## src/rtl/cic_pkg.sv

```systemverilog
// Shared constants and helpers for the CIC interpolating PDM transmitter.
package cic_pkg;

    // Number of comb and integrator stages in the CIC filter.
    localparam int N_STAGES = 3;

    // Internal datapath width. The interpolating CIC grows by N_STAGES*LOG2R bits.
    function automatic int acc_w(input int in_w, input int log2r);
        return in_w + N_STAGES * log2r;
    endfunction

    // Two's complement to offset binary: invert the sign bit of a w-bit value.
    // The caller truncates the result to w bits.
    function automatic logic [31:0] offset_bin(input logic [31:0] x, input int w);
        return x ^ (32'd1 << (w - 1));
    endfunction

endpackage

```

## src/rtl/pdm_sd_mod.sv

```systemverilog
// First-order delta-sigma modulator: each clk {carry, acc} <= acc + u and the
// carry becomes the PDM bit. Ones density equals u / 2^W.
module pdm_sd_mod #(
    parameter int W = 16
) (
    input  logic         clk,
    input  logic         rst,
    input  logic [W-1:0] u,
    output logic         pdm_out
);

    logic [W-1:0] acc_q;
    logic         pdm_q;
    logic [W:0]   sum_d;

    assign sum_d = {1'b0, acc_q} + {1'b0, u};

    // Accumulate u every clk and register the carry out as the PDM bit.
    always_ff @(posedge clk or negedge rst) begin
        if (!rst) begin
            acc_q <= '0;
            pdm_q <= 1'b0;
        end else begin
            acc_q <= sum_d[W-1:0];
            pdm_q <= sum_d[W];
        end
    end

    assign pdm_out = pdm_q;

endmodule

```

## src/rtl/cic_interp_pdm_tx.sv

```systemverilog
// CIC interpolating PDM transmitter.
//
// PCM samples arrive through a valid/ready handshake once every R = 2^LOG2R
// clocks (ready is high only while the phase counter sits at R-1). The held
// sample drives a 3-stage CIC interpolator: combs at the sample rate, zero
// stuffing, integrators at clk rate. The last integrator output is scaled by
// 1/R^2, saturated to IN_W bits and fed to a first-order delta-sigma modulator
// producing one PDM bit per clk.
//
// Latency: the comb fires on the phase-0 cycle following a transfer slot.
// Counting registered stages from that fire: comb register (1), three
// pipelined integrators (3), modulator output register (1). If the fire
// happens in cycle p, the first pdm_out bit affected appears in cycle p+5.
//
// underrun is decoded from the registered ready flag and in_valid, so it is
// high during the phase R-1 cycle of a slot that passes without a transfer,
// and reads 0 whenever the block is in reset.
module cic_interp_pdm_tx
    import cic_pkg::*;
#(
    parameter int IN_W  = 16,
    parameter int LOG2R = 6
) (
    input  logic                   clk,
    input  logic                   rst,
    input  logic signed [IN_W-1:0] in_data,
    input  logic                   in_valid,
    output logic                   in_ready,
    output logic                   pdm_out,
    output logic                   underrun
);

    localparam int ACC_W = acc_w(IN_W, LOG2R);
    localparam int SHIFT = 2 * LOG2R;
    localparam int SC_W  = ACC_W - SHIFT;

    localparam logic [LOG2R-1:0]       PH_LAST = '1;
    localparam logic signed [SC_W-1:0] SAT_HI  = SC_W'((1 << (IN_W - 1)) - 1);
    localparam logic signed [SC_W-1:0] SAT_LO  = -SAT_HI - SC_W'(1);

    // ------------------------------------------------------------------
    // Slot timing and input handshake
    // ------------------------------------------------------------------
    logic [LOG2R-1:0]       phase_q, phase_d;
    logic                   ready_q, ready_d;
    logic signed [IN_W-1:0] held_q, held_d;
    logic                   xfer;
    logic                   fire;

    assign phase_d = phase_q + LOG2R'(1);
    // Ready is registered from the next phase so it is high exactly while
    // phase_q == R-1.
    assign ready_d = (phase_d == PH_LAST);
    assign xfer    = ready_q & in_valid;
    assign held_d  = xfer ? in_data : held_q;
    // The comb fires on phase 0; a transfer happens at phase R-1, so the comb
    // always sees the sample latched on the previous edge.
    assign fire    = (phase_q == '0);

    assign in_ready = ready_q;
    assign underrun = ready_q & ~in_valid;

    // Phase counter, ready flag and held sample.
    always_ff @(posedge clk or negedge rst) begin
        // NOTE: sequential state uses non-blocking assignments so every
        // register samples values from before the edge, independent of order.
        if (!rst) begin
            phase_q <= '0;
            ready_q <= 1'b0;
            held_q  <= '0;
        end else begin
            phase_q <= phase_d;
            ready_q <= ready_d;
            held_q  <= held_d;
        end
    end

    // ------------------------------------------------------------------
    // Comb section: N_STAGES first differences, updated once per slot
    // ------------------------------------------------------------------
    logic signed [ACC_W-1:0] comb_x     [N_STAGES+1];
    logic signed [ACC_W-1:0] comb_dly_q [N_STAGES];
    logic signed [ACC_W-1:0] comb_q, comb_d;

    assign comb_x[0] = {{(ACC_W-IN_W){held_q[IN_W-1]}}, held_q};

    for (genvar i = 0; i < N_STAGES; i++) begin : g_comb
        assign comb_x[i+1] = comb_x[i] - comb_dly_q[i];
    end

    // Zero stuffing: the comb result enters the integrators for one clk only.
    assign comb_d = fire ? comb_x[N_STAGES] : '0;

    // Comb delay elements (updated on fire only) and the zero-stuffed output.
    always_ff @(posedge clk or negedge rst) begin
        if (!rst) begin
            // NOTE: this small register array is cleared element by element
            // because the filter state must restart from zero after reset.
            for (int i = 0; i < N_STAGES; i++) comb_dly_q[i] <= '0;
            comb_q <= '0;
        end else begin
            for (int i = 0; i < N_STAGES; i++) begin
                if (fire) comb_dly_q[i] <= comb_x[i];
            end
            comb_q <= comb_d;
        end
    end

    // ------------------------------------------------------------------
    // Integrator section: N_STAGES pipelined accumulators at clk rate.
    // Two's complement wrap is harmless: the final value is exact modulo
    // 2^ACC_W and always fits.
    // ------------------------------------------------------------------
    logic signed [ACC_W-1:0] int_q [N_STAGES];
    logic signed [ACC_W-1:0] int_d [N_STAGES];

    for (genvar i = 0; i < N_STAGES; i++) begin : g_int
        if (i == 0) begin : g_first
            assign int_d[i] = int_q[i] + comb_q;
        end else begin : g_next
            assign int_d[i] = int_q[i] + int_q[i-1];
        end
    end

    // Integrator registers, one pipeline stage each.
    always_ff @(posedge clk or negedge rst) begin
        if (!rst) begin
            for (int i = 0; i < N_STAGES; i++) int_q[i] <= '0;
        end else begin
            for (int i = 0; i < N_STAGES; i++) int_q[i] <= int_d[i];
        end
    end

    // ------------------------------------------------------------------
    // Gain removal and saturation
    // ------------------------------------------------------------------
    logic signed [SC_W-1:0] scaled;
    logic signed [IN_W-1:0] sat;
    logic [IN_W-1:0]        mod_u;

    // Dropping the low 2*LOG2R bits is an arithmetic shift right by the R^2 gain.
    assign scaled = int_q[N_STAGES-1][ACC_W-1:SHIFT];

    // Clamp the scaled value to the signed IN_W range.
    always_comb begin
        // NOTE: the default assignment first keeps every path assigned, so no
        // latch is inferred.
        sat = scaled[IN_W-1:0];
        if (scaled > SAT_HI) begin
            sat = {1'b0, {(IN_W-1){1'b1}}};
        end else if (scaled < SAT_LO) begin
            sat = {1'b1, {(IN_W-1){1'b0}}};
        end
    end

    assign mod_u = IN_W'(offset_bin(32'(sat), IN_W));

    // ------------------------------------------------------------------
    // Delta-sigma modulator
    // ------------------------------------------------------------------
    pdm_sd_mod #(
        .W (IN_W)
    ) u_mod (
        .clk     (clk),
        .rst     (rst),
        .u       (mod_u),
        .pdm_out (pdm_out)
    );

endmodule

```

## config.mk

```make
export PLATFORM = asap7
export DESIGN_NAME = cic_interp_pdm_tx
export DESIGN_NICKNAME = d
export VERILOG_FILES = /design/src/rtl/cic_pkg.sv /design/src/rtl/pdm_sd_mod.sv /design/src/rtl/cic_interp_pdm_tx.sv
export SDC_FILE = /design/constraint.sdc
export NUM_CORES = 1
export LEC_CHECK = 0
export BUFFER_PORTS_ARGS = -buffer_cell BUFx2_ASAP7_75t_R
export CAP_MARGIN = 20
export CORE_MARGIN = 1.2
export CORE_UTILIZATION = 65
export CORNER = TC
export CTS_CLUSTER_DIAMETER = 8
export DETAILED_ROUTE_END_ITERATION = 16
export PLACE_DENSITY = 0.81
export REMOVE_ABC_BUFFERS = 1
export SETUP_SLACK_MARGIN = 15.0
export SYNTH_ARGS = -nofsm -noshare
export SYNTH_HDL_FRONTEND = slang
export SYNTH_SLANG_ARGS = --single-unit
```

## constraint.sdc

```tcl
# times in ps, capacitances in fF
create_clock -name clk -period 2290 [get_ports clk]
set_clock_uncertainty 10 [all_clocks]
set_input_delay 229 -clock clk [delete_from_list [all_inputs] [get_ports clk]]
set_output_delay 229 -clock clk [all_outputs]
set_load 0.5 [all_outputs]
```

==> reports/qor.txt, run 1 <==
Internal: 0.154 mW
nets: 1802
largest family of logic cells by synthesized area: XOR/XNOR gates
synth top area cells: DFFASRHQNx1 (34%), XNOR2x2 (9.9%), XOR2x2 (9.0%)
Core Region: 351 sq um
most common cell in the netlist: DFFASRHQNx1
share of power burned in the clock network: 52.8%
area share of the largest cell type after synthesis: 34.5%
Synth top cells by count: DFFASRHQNx1 (212), XNOR2x2 (144), MAJx2 (131), XOR2x2 (131), INVx1 (109)
Post-CTS Resized: 0
Routed WL per cell: 1.79 um
std cell rows: 69
Max Slew Vio Count: 0
clock sinks: 212
Max H-tree Level: 1
sequential cell area fraction in the yosys report: 34.5%
maximum vdd drop: 440 uV
TritonCTS Buffers: 28
total global routing overflow: 0
vias after detailed routing: 13900
clk root buf: BUFx4
Worst-path clk slew: 16 ps
vias in the first global route: 13300
area leader, netlist: DFFASRHQNx1
Core Util, Final: 71.4%
final non-filler cell area: 251 sq um
post-synthesis xor/xnor area fraction: 19.2%
hold buffer count at CTS: 0
Seq cells post-synth: 212
final wirelength: 3440 um
Crit. End Element: register
critical path arrival: 1019 ps
Post-Syn Instances: 1579
DRT iter0 DRCs: 314
complex-gate fraction of the synthesized area: 16.7%
largest net degree at the start of global routing: 108
CP Max Fanout: 5
area share of and/or/nand/nor cells after synthesis: 15.5%
Antenna Nets Post-Route: 0
startpoint class of the critical path: register
total track usage: 9.19%
drt drc: 0
CP required: 2360 ps
GPL Wtd Cong: 0.576
io pins: 22
post-DP HPWL: 2530 um
P per Cell Area: 798 mW/mm^2
Netlist Area Pre-Place: 233 sq um
area share of fa/ha/maj cells after synthesis: 9.13%
M2 wire length: 1200 um
Worst Hold Class: register to register
Worst path max stage delay: 87 ps
Fmax: 1050 MHz
Switch Pwr: 0.0464 mW
status: finished, final reports clean
Avg Inst Size Synth: 0.148 sq um
I/O Buffers: 21
Worst Tran Pin Value: 302 ps
CTS tree: built
die area: 455 sq um
Area growth syn-to-layout: 7.64%
CP max stage cell: FAx1
clock latency on the worst-skew pair: 105 ps
Antenna diodes: 0
Initial Util: 66.4%
routed wl M3: 1990 um
sw frac: 23.2%
sequential power share: 44.2%
via/cell ratio: 7.25
Leakage Power: 254 nW
setup violators final: 0
Clock Path Buffers: 3
RSZ-0062 raised after global routing: no
Synth Flop Type: DFFASRHQNx1
Async SR Flop Fraction: 100%
Crit Path Category: register to register
Synth warnings: 1
slew margin rel.: 5.50%
ratio of cells with drive above 1 in the final layout: 44.8%
Die Y-Extent: 21.3 um
number of buffers added for setup after CTS: 0
max cap viols: 0
post-route minimum period: 949 ps
final number of hold-violating endpoints: 0
drt first pass iters: 4
Fin Setup TNS: 0 ps
die span in x: 21.3 um
Final Cycle Share: 41.5%
combinational share of power: 3.0%
M4 WL: 172 um
post-place instance area: 242 sq um
most frequent CP cell: FAx1
first-pass GRT wire length: 5840 um
Synth cell types: 56
Tot Pwr: 0.200 mW
[sequential cells by signal (all words and copies together), names as in the netlist]
| signal | cells |
|---|---|
| u_mod.acc_q | 16 |
| int_q | 102 |
| held_q | 16 |
| u_mod.pdm_out | 1 |
| comb_q | 19 |
| in_ready | 1 |
| phase_q | 6 |
| comb_dly_q | 51 |
[worst paths after layout]
check | start | endpoint | slack (ps) | cells past startpoint
min in group asynchronous | rst | u_mod.acc_q[1]$_DFF_PN0_ | 123 | 1
min | phase_q[0]$_DFF_PN0_ | phase_q[0]$_DFF_PN0_ | 56 | 0
min reg2reg | phase_q[0]$_DFF_PN0_ | phase_q[0]$_DFF_PN0_ | 56 | 0
max reg2reg | held_q[0]$_DFFE_PN0P_ | comb_q[17]$_DFF_PN0_ | 1341 | 27
max | held_q[0]$_DFFE_PN0P_ | comb_q[17]$_DFF_PN0_ | 1341 | 27
max in group asynchronous | rst | int_q[52]$_DFF_PN0_ | 1938 | 4
[cell families after synthesis]
logic type | Yosys count
AO/OA/AOI/OAI | 346
XOR/XNOR | 279
adder cells (fa/ha/maj) | 151
buffers and inverters | 195
flip-flops | 212
other | 1
AND/OR/NAND/NOR | 395
[power by group through the flow]
stage               Combinational, mW  Sequential, mW  Clock, mW
floorplan                     0.00265          0.0906          0
global placement              0.00538          0.0906          0
detailed placement            0.00539          0.0906          0
CTS                           0.00539          0.0885      0.107
global route                  0.00653          0.0884      0.111
finish                        0.00599          0.0885      0.106
[worst max-delay path: cells and delay by family, from the launching register on]
| kind | cells | cell delay [ps] |
|---|---|---|
| flops | 1 | 71 |
| simple gates | 6 | 125 |
| compound gates | 8 | 250 |
| fa+ha+maj | 8 | 355 |
| buf+inv | 5 | 111 |
[cell usage in the layout, fill, tap and decap left out, types with 29 or more instances in the layout]
master,synthesis,routed
DFFASRHQNx1,212,212
TIEHIx1,1,212
XNOR2x2,144,144
XOR2x2,131,131
MAJx2,131,131
INVx1,109,109
AO21x1,108,108
OA21x2,107,107
NAND2x1,92,92
AND2x2,72,72
OR2x2,65,65
NOR2x1,53,53
BUFx8,1,31
OR3x1,30,30
BUFx2,75,30
AND3x1,29,29
[routing by layer]
layer | part of all wire [%] | global-route usage [%]
M2 | 35 | 18.9
M3 | 58 | 22.0
M4 | 5.0 | 1.53
M5 | 2.5 | 1.65
M6 | 0 | 0
M7 | 0 | 0
[through the flow]
step / cells / setup slack, ps / hold WS [ps]
5_1_grt: 1923 / 1296 / 58.1
3_5_place_dp: 1869 / 1342 / 53.6
3_3_place_gp: 1869 / 1358 / 52.0
6_report: 1923 / 1341 / 56.0
2_1_floorplan: 1707 / 1400 / 49.8
4_1_cts: 1921 / 1339 / 56.2
[area by class of cell]
class | instances | area, sq um
well taps | 138 | 4.02
flip-flops and latches | 212 | 80.4
tie cells | 212 | 9.27
clock inverters | 3 | 0.496
inverters | 112 | 4.97
repair buffers | 26 | 2.80
fillers | 1736 | 100
multi-input cells | 1171 | 141
clock buffers | 49 | 7.71
Power figures use the tool's default switching activity.
==> run 2: changes to the inputs <==
--- a/config.mk
+++ b/config.mk
@@ -5,14 +5,15 @@
 export SDC_FILE = /design/constraint.sdc
 export NUM_CORES = 1
 export LEC_CHECK = 0
+export ABC_AREA = 1
 export BUFFER_PORTS_ARGS = -buffer_cell BUFx2_ASAP7_75t_R
 export CAP_MARGIN = 20
 export CORE_MARGIN = 1.2
-export CORE_UTILIZATION = 65
+export CORE_UTILIZATION = 58
 export CORNER = TC
 export CTS_CLUSTER_DIAMETER = 8
 export DETAILED_ROUTE_END_ITERATION = 16
-export PLACE_DENSITY = 0.81
+export PLACE_DENSITY = 0.76
 export REMOVE_ABC_BUFFERS = 1
 export SETUP_SLACK_MARGIN = 15.0
 export SYNTH_ARGS = -nofsm -noshare
==> constraint.sdc (replaced) <==
# times in ps, capacitances in fF
create_clock -name clk -period 810 [get_ports clk]
set_clock_uncertainty 10 [all_clocks]
set_input_delay 81 -clock clk [delete_from_list [all_inputs] [get_ports clk]]
set_output_delay 81 -clock clk [all_outputs]
set_load 0.5 [all_outputs]
==> run 2 against run 1 <==
Against the previous run: count of clock-buffer cells in the layout is 5 lower; register-to-register slack worse by 1300 ps; via count is 7.2% higher; die area is 15% higher; flip-flop and latch count stayed put; critical path depth is 3 lower; total power is 140% higher; maximum frequency is 24% higher; clock power grew to 2.5 times the previous value; critical endpoint unchanged; largest cell class unchanged.
==> reports/qor.txt, run 2 <==
CTS tree: built
CP cell instances: INVx2, NAND2x1, INVx1, FAx1, INVx1, FAx1, FAx1, INVx1, FAx1, OAI21x1, AOI21x1, OAI21x1, AOI21x1, OAI21x1, NAND3x1, OA211x2, AO21x1, FAx1, XNOR2x2, NOR2x1, AOI21x1, OAI21x1, FAx1, NOR2x1
drt first pass iters: 4 (unchanged)
complex-gate fraction of the synthesized area: 21.7% (+5.0 points)
r2r worst-path depth: 24 (-11%)
Antenna diodes: 0 (unchanged)
area share of and/or/nand/nor cells after synthesis: 21.6% (+6.1 points)
Synth top cells by count: NOR2x1 (225), DFFASRHQNx1 (212), INVx1 (209)
sequential power share: 40.2% (-4.0 points)
Worst Tran Pin Value: 249 ps (-53.4 ps)
share of power burned in the clock network: 56.1% (+3.3 points)
total track usage: 8.56% (-0.63 points)
Top reg by flops: int_q
post-route minimum period: 767 ps (-182 ps)
Core Util, Final: 64.7% (-6.8 points)
Max Slew Vio Count: 0 (unchanged)
Async SR Flop Fraction: 100% (unchanged)
final wirelength: 3660 um (+6.4%)
Netlist Area Pre-Place: 244 sq um (+4.6%)
nets: 2116 (+17%)
Worst Hold Class: input pin to asynchronous set/reset pin
Routed WL per cell: 1.63 um (-8.8%)
Switch Pwr: 0.125 mW (+170%)
first-pass GRT wire length: 6270 um (+7.3%)
clk root buf: BUFx4
TritonCTS Buffers: 29 (+3.6%)
Worst path max stage delay: 76 ps (-12 ps)
die area: 524 sq um (+15%)
Seq cells post-synth: 212 (unchanged)
I/O Buffers: 21 (unchanged)
Top Registers: int_q x102, comb_dly_q x51, comb_q x19
Synth warnings: 1 (unchanged)
critical path arrival: 837 ps (-183 ps)
vias after detailed routing: 15000 (+7.2%)
drt drc: 0 (unchanged)
M4 WL: 176 um (+2.3%)
commonest non-fill, non-tap cell in the layout: NOR2x1
post-synthesis xor/xnor area fraction: 16.4% (-2.8 points)
CP required: 880 ps (-1480 ps)
combinational share of power: 3.7% (+0.7 points)
Max H-tree Level: 1 (unchanged)
max cap viols: 0 (unchanged)
area share of fa/ha/maj cells after synthesis: 2.21% (-6.9 points)
vias in the first global route: 14500 (+9.2%)
final number of hold-violating endpoints: 0 (unchanged)
most frequent cells in the layout: NOR2x1 (225), DFFASRHQNx1 (212), TIEHIx1 (212)
std cell rows: 75 (+8.7%)
largest net degree at the start of global routing: 154 (+43%)
Crit. End Element: register
most common cell in the netlist: NOR2x1
sw frac: 26.2% (+3.0 points)
Initial Util: 58.9% (-7.4 points)
worst hold slack: 16.0 ps (-40.0 ps)
Post-Syn Instances: 1798 (+14%)
status: finished, final reports clean
slew margin rel.: 22.2% (+17 points)
ratio of cells with drive above 1 in the final layout: 26.9% (-18 points)
synth top area cells: DFFASRHQNx1 (33%), XOR2x2 (13%), NOR2x1 (8.1%)
Fmax: 1300 MHz (+24%)
via/cell ratio: 6.67 (-8.1%)
clock latency on the worst-skew pair: 103 ps (-2 ps)
Area growth syn-to-layout: 9.74%
max FFs per register: 102 (unchanged)
Avg Inst Size Synth: 0.136 sq um (-8.2%)
CP max stage cell: FAx1
most frequent CP cell: FAx1
routed wl M3: 2030 um (+2.2%)
worst r2r src: comb_dly_q[68]$_DFFE_PN0P_
largest family of logic cells by synthesized area: compound AO/OA/AOI/OAI gates
setup violators final: 0 (unchanged)
Crit Path Category: register to register
startpoint class of the critical path: register
R2R Path End: comb_q[17]$_DFF_PN0_
Synth Flop Type: DFFASRHQNx1
CP Max Fanout: 3 (-2)
M2 wire length: 1380 um (+15%)
die span in x: 22.9 um (+7.3%)
io pins: 22 (unchanged)
clock sinks: 212 (unchanged)
area share of the largest cell type after synthesis: 33.0% (-1.5 points)
post-DP HPWL: 2870 um (+14%)
Antenna Nets Post-Route: 0 (unchanged)
Core Region: 413 sq um (+18%)
Final Cycle Share: 94.7% (+53 points)
max layer used: M5
Worst-path clk slew: 15 ps (about the same)
Reg2Reg Setup Slack: 43 ps (-1298 ps)
GPL Wtd Cong: 0.567 (-1.7%)
P per Cell Area: 1780 mW/mm^2 (+120%)
Leakage Power: 254 nW (+0.18%)
area leader, netlist: DFFASRHQNx1
Clock Path Buffers: 3 (unchanged)
DRT iter0 DRCs: 208 (-34%)
maximum vdd drop: 1410 uV (+220%)
Die Y-Extent: 22.9 um (+7.3%)
sequential cell area fraction in the yosys report: 33.0% (-1.5 points)
RSZ-0062 raised after global routing: no
Internal: 0.352 mW (+130%)
Synth cell types: 42 (-25%)
total global routing overflow: 0 (unchanged)
-- run 2: kinds of logic (layout without fill, tap and decap cells) --
group           count (synthesis)  in the layout
other cells                     1            212
flops                         212            212
fa+ha+maj                      30             30
simple gates                  564            564
compound gates                488            488
xor+xnor                      249            249
buf+inv                       254            338
-- run 2: layout make-up --
class	count	area [sq um]
multi-input combinational	1331	151
fill	2163	146
sequential	212	80.4
inverter	224	10.1
tie	212	9.27
clock buffer	44	6.77
timing repair buffer	67	5.41
tap	150	4.37
clock inverter	3	0.219
-- run 2: power groups by stage --
stage                     Clock [mW]  Sequential, mW  Combinational [mW]
after global placement             0           0.196              0.0152
after global routing           0.283           0.192              0.0191
final                          0.268           0.192              0.0174
after floorplan                    0           0.196             0.00713
after CTS                      0.272           0.192              0.0170
after detailed placement           0           0.196              0.0153
-- run 2: per-stage QoR --
step / power, mW / cells / setup TNS [ps] / setup slack, ps / area, sq um
2_1_floorplan: 0.204 / 1979 / 0 / 22.8 / 251
3_3_place_gp: 0.212 / 2160 / 0 / 11.2 / 258
3_5_place_dp: 0.212 / 2160 / -3.95 / -3.95 / 258
4_1_cts: 0.481 / 2231 / 0 / 16.0 / 266
5_1_grt: 0.494 / 2243 / 0 / 11.5 / 267
6_report: 0.477 / 2243 / 0 / 43.0 / 267
-- run 2: worst max-delay path: cells and delay by family (launching register included) --
kind | cells | cell delay (ps)
fa+ha+maj | 6 | 272
compound gates | 9 | 202
buf+inv | 4 | 80
simple gates | 4 | 68
flops | 1 | 65
xor+xnor | 1 | 44
-- run 2: timing repair --
| action | in CTS | in global routing |
|---|---|---|
| hold buffers | 20 | 3 |
| gates resized for setup | 0 | 1 |
| endpoints found under the hold margin | 75 | 3 |
| gates cloned | 0 | 0 |
| pin swaps | 5 | 11 |
| setup endpoints to repair | 2 | 2 |
| setup buffers | 4 | 9 |
-- run 2: worst max-delay path by stage --
stage                                    start                   end  slack [ps]  depth (start not counted)
finish              comb_dly_q[68]$_DFFE_PN0P_  comb_q[17]$_DFF_PN0_          43                         24
global route        comb_dly_q[68]$_DFFE_PN0P_  comb_q[17]$_DFF_PN0_          12                         24
CTS                 comb_dly_q[68]$_DFFE_PN0P_  comb_q[17]$_DFF_PN0_          16                         24
detailed placement  comb_dly_q[68]$_DFFE_PN0P_  comb_q[17]$_DFF_PN0_          -4                         24
global placement    comb_dly_q[68]$_DFFE_PN0P_  comb_q[17]$_DFF_PN0_          11                         24
floorplan           comb_dly_q[68]$_DFFE_PN0P_  comb_q[17]$_DFF_PN0_          23                         24
-- run 2: routing by layer --
layer / global-route usage [%] / vias up
M5: 1.31 / 0
M3: 19.9 / 373
M2: 18.6 / 8422
M4: 1.39 / 48
M6: 0 / 0
M7: 0 / -
M1: - / 6108
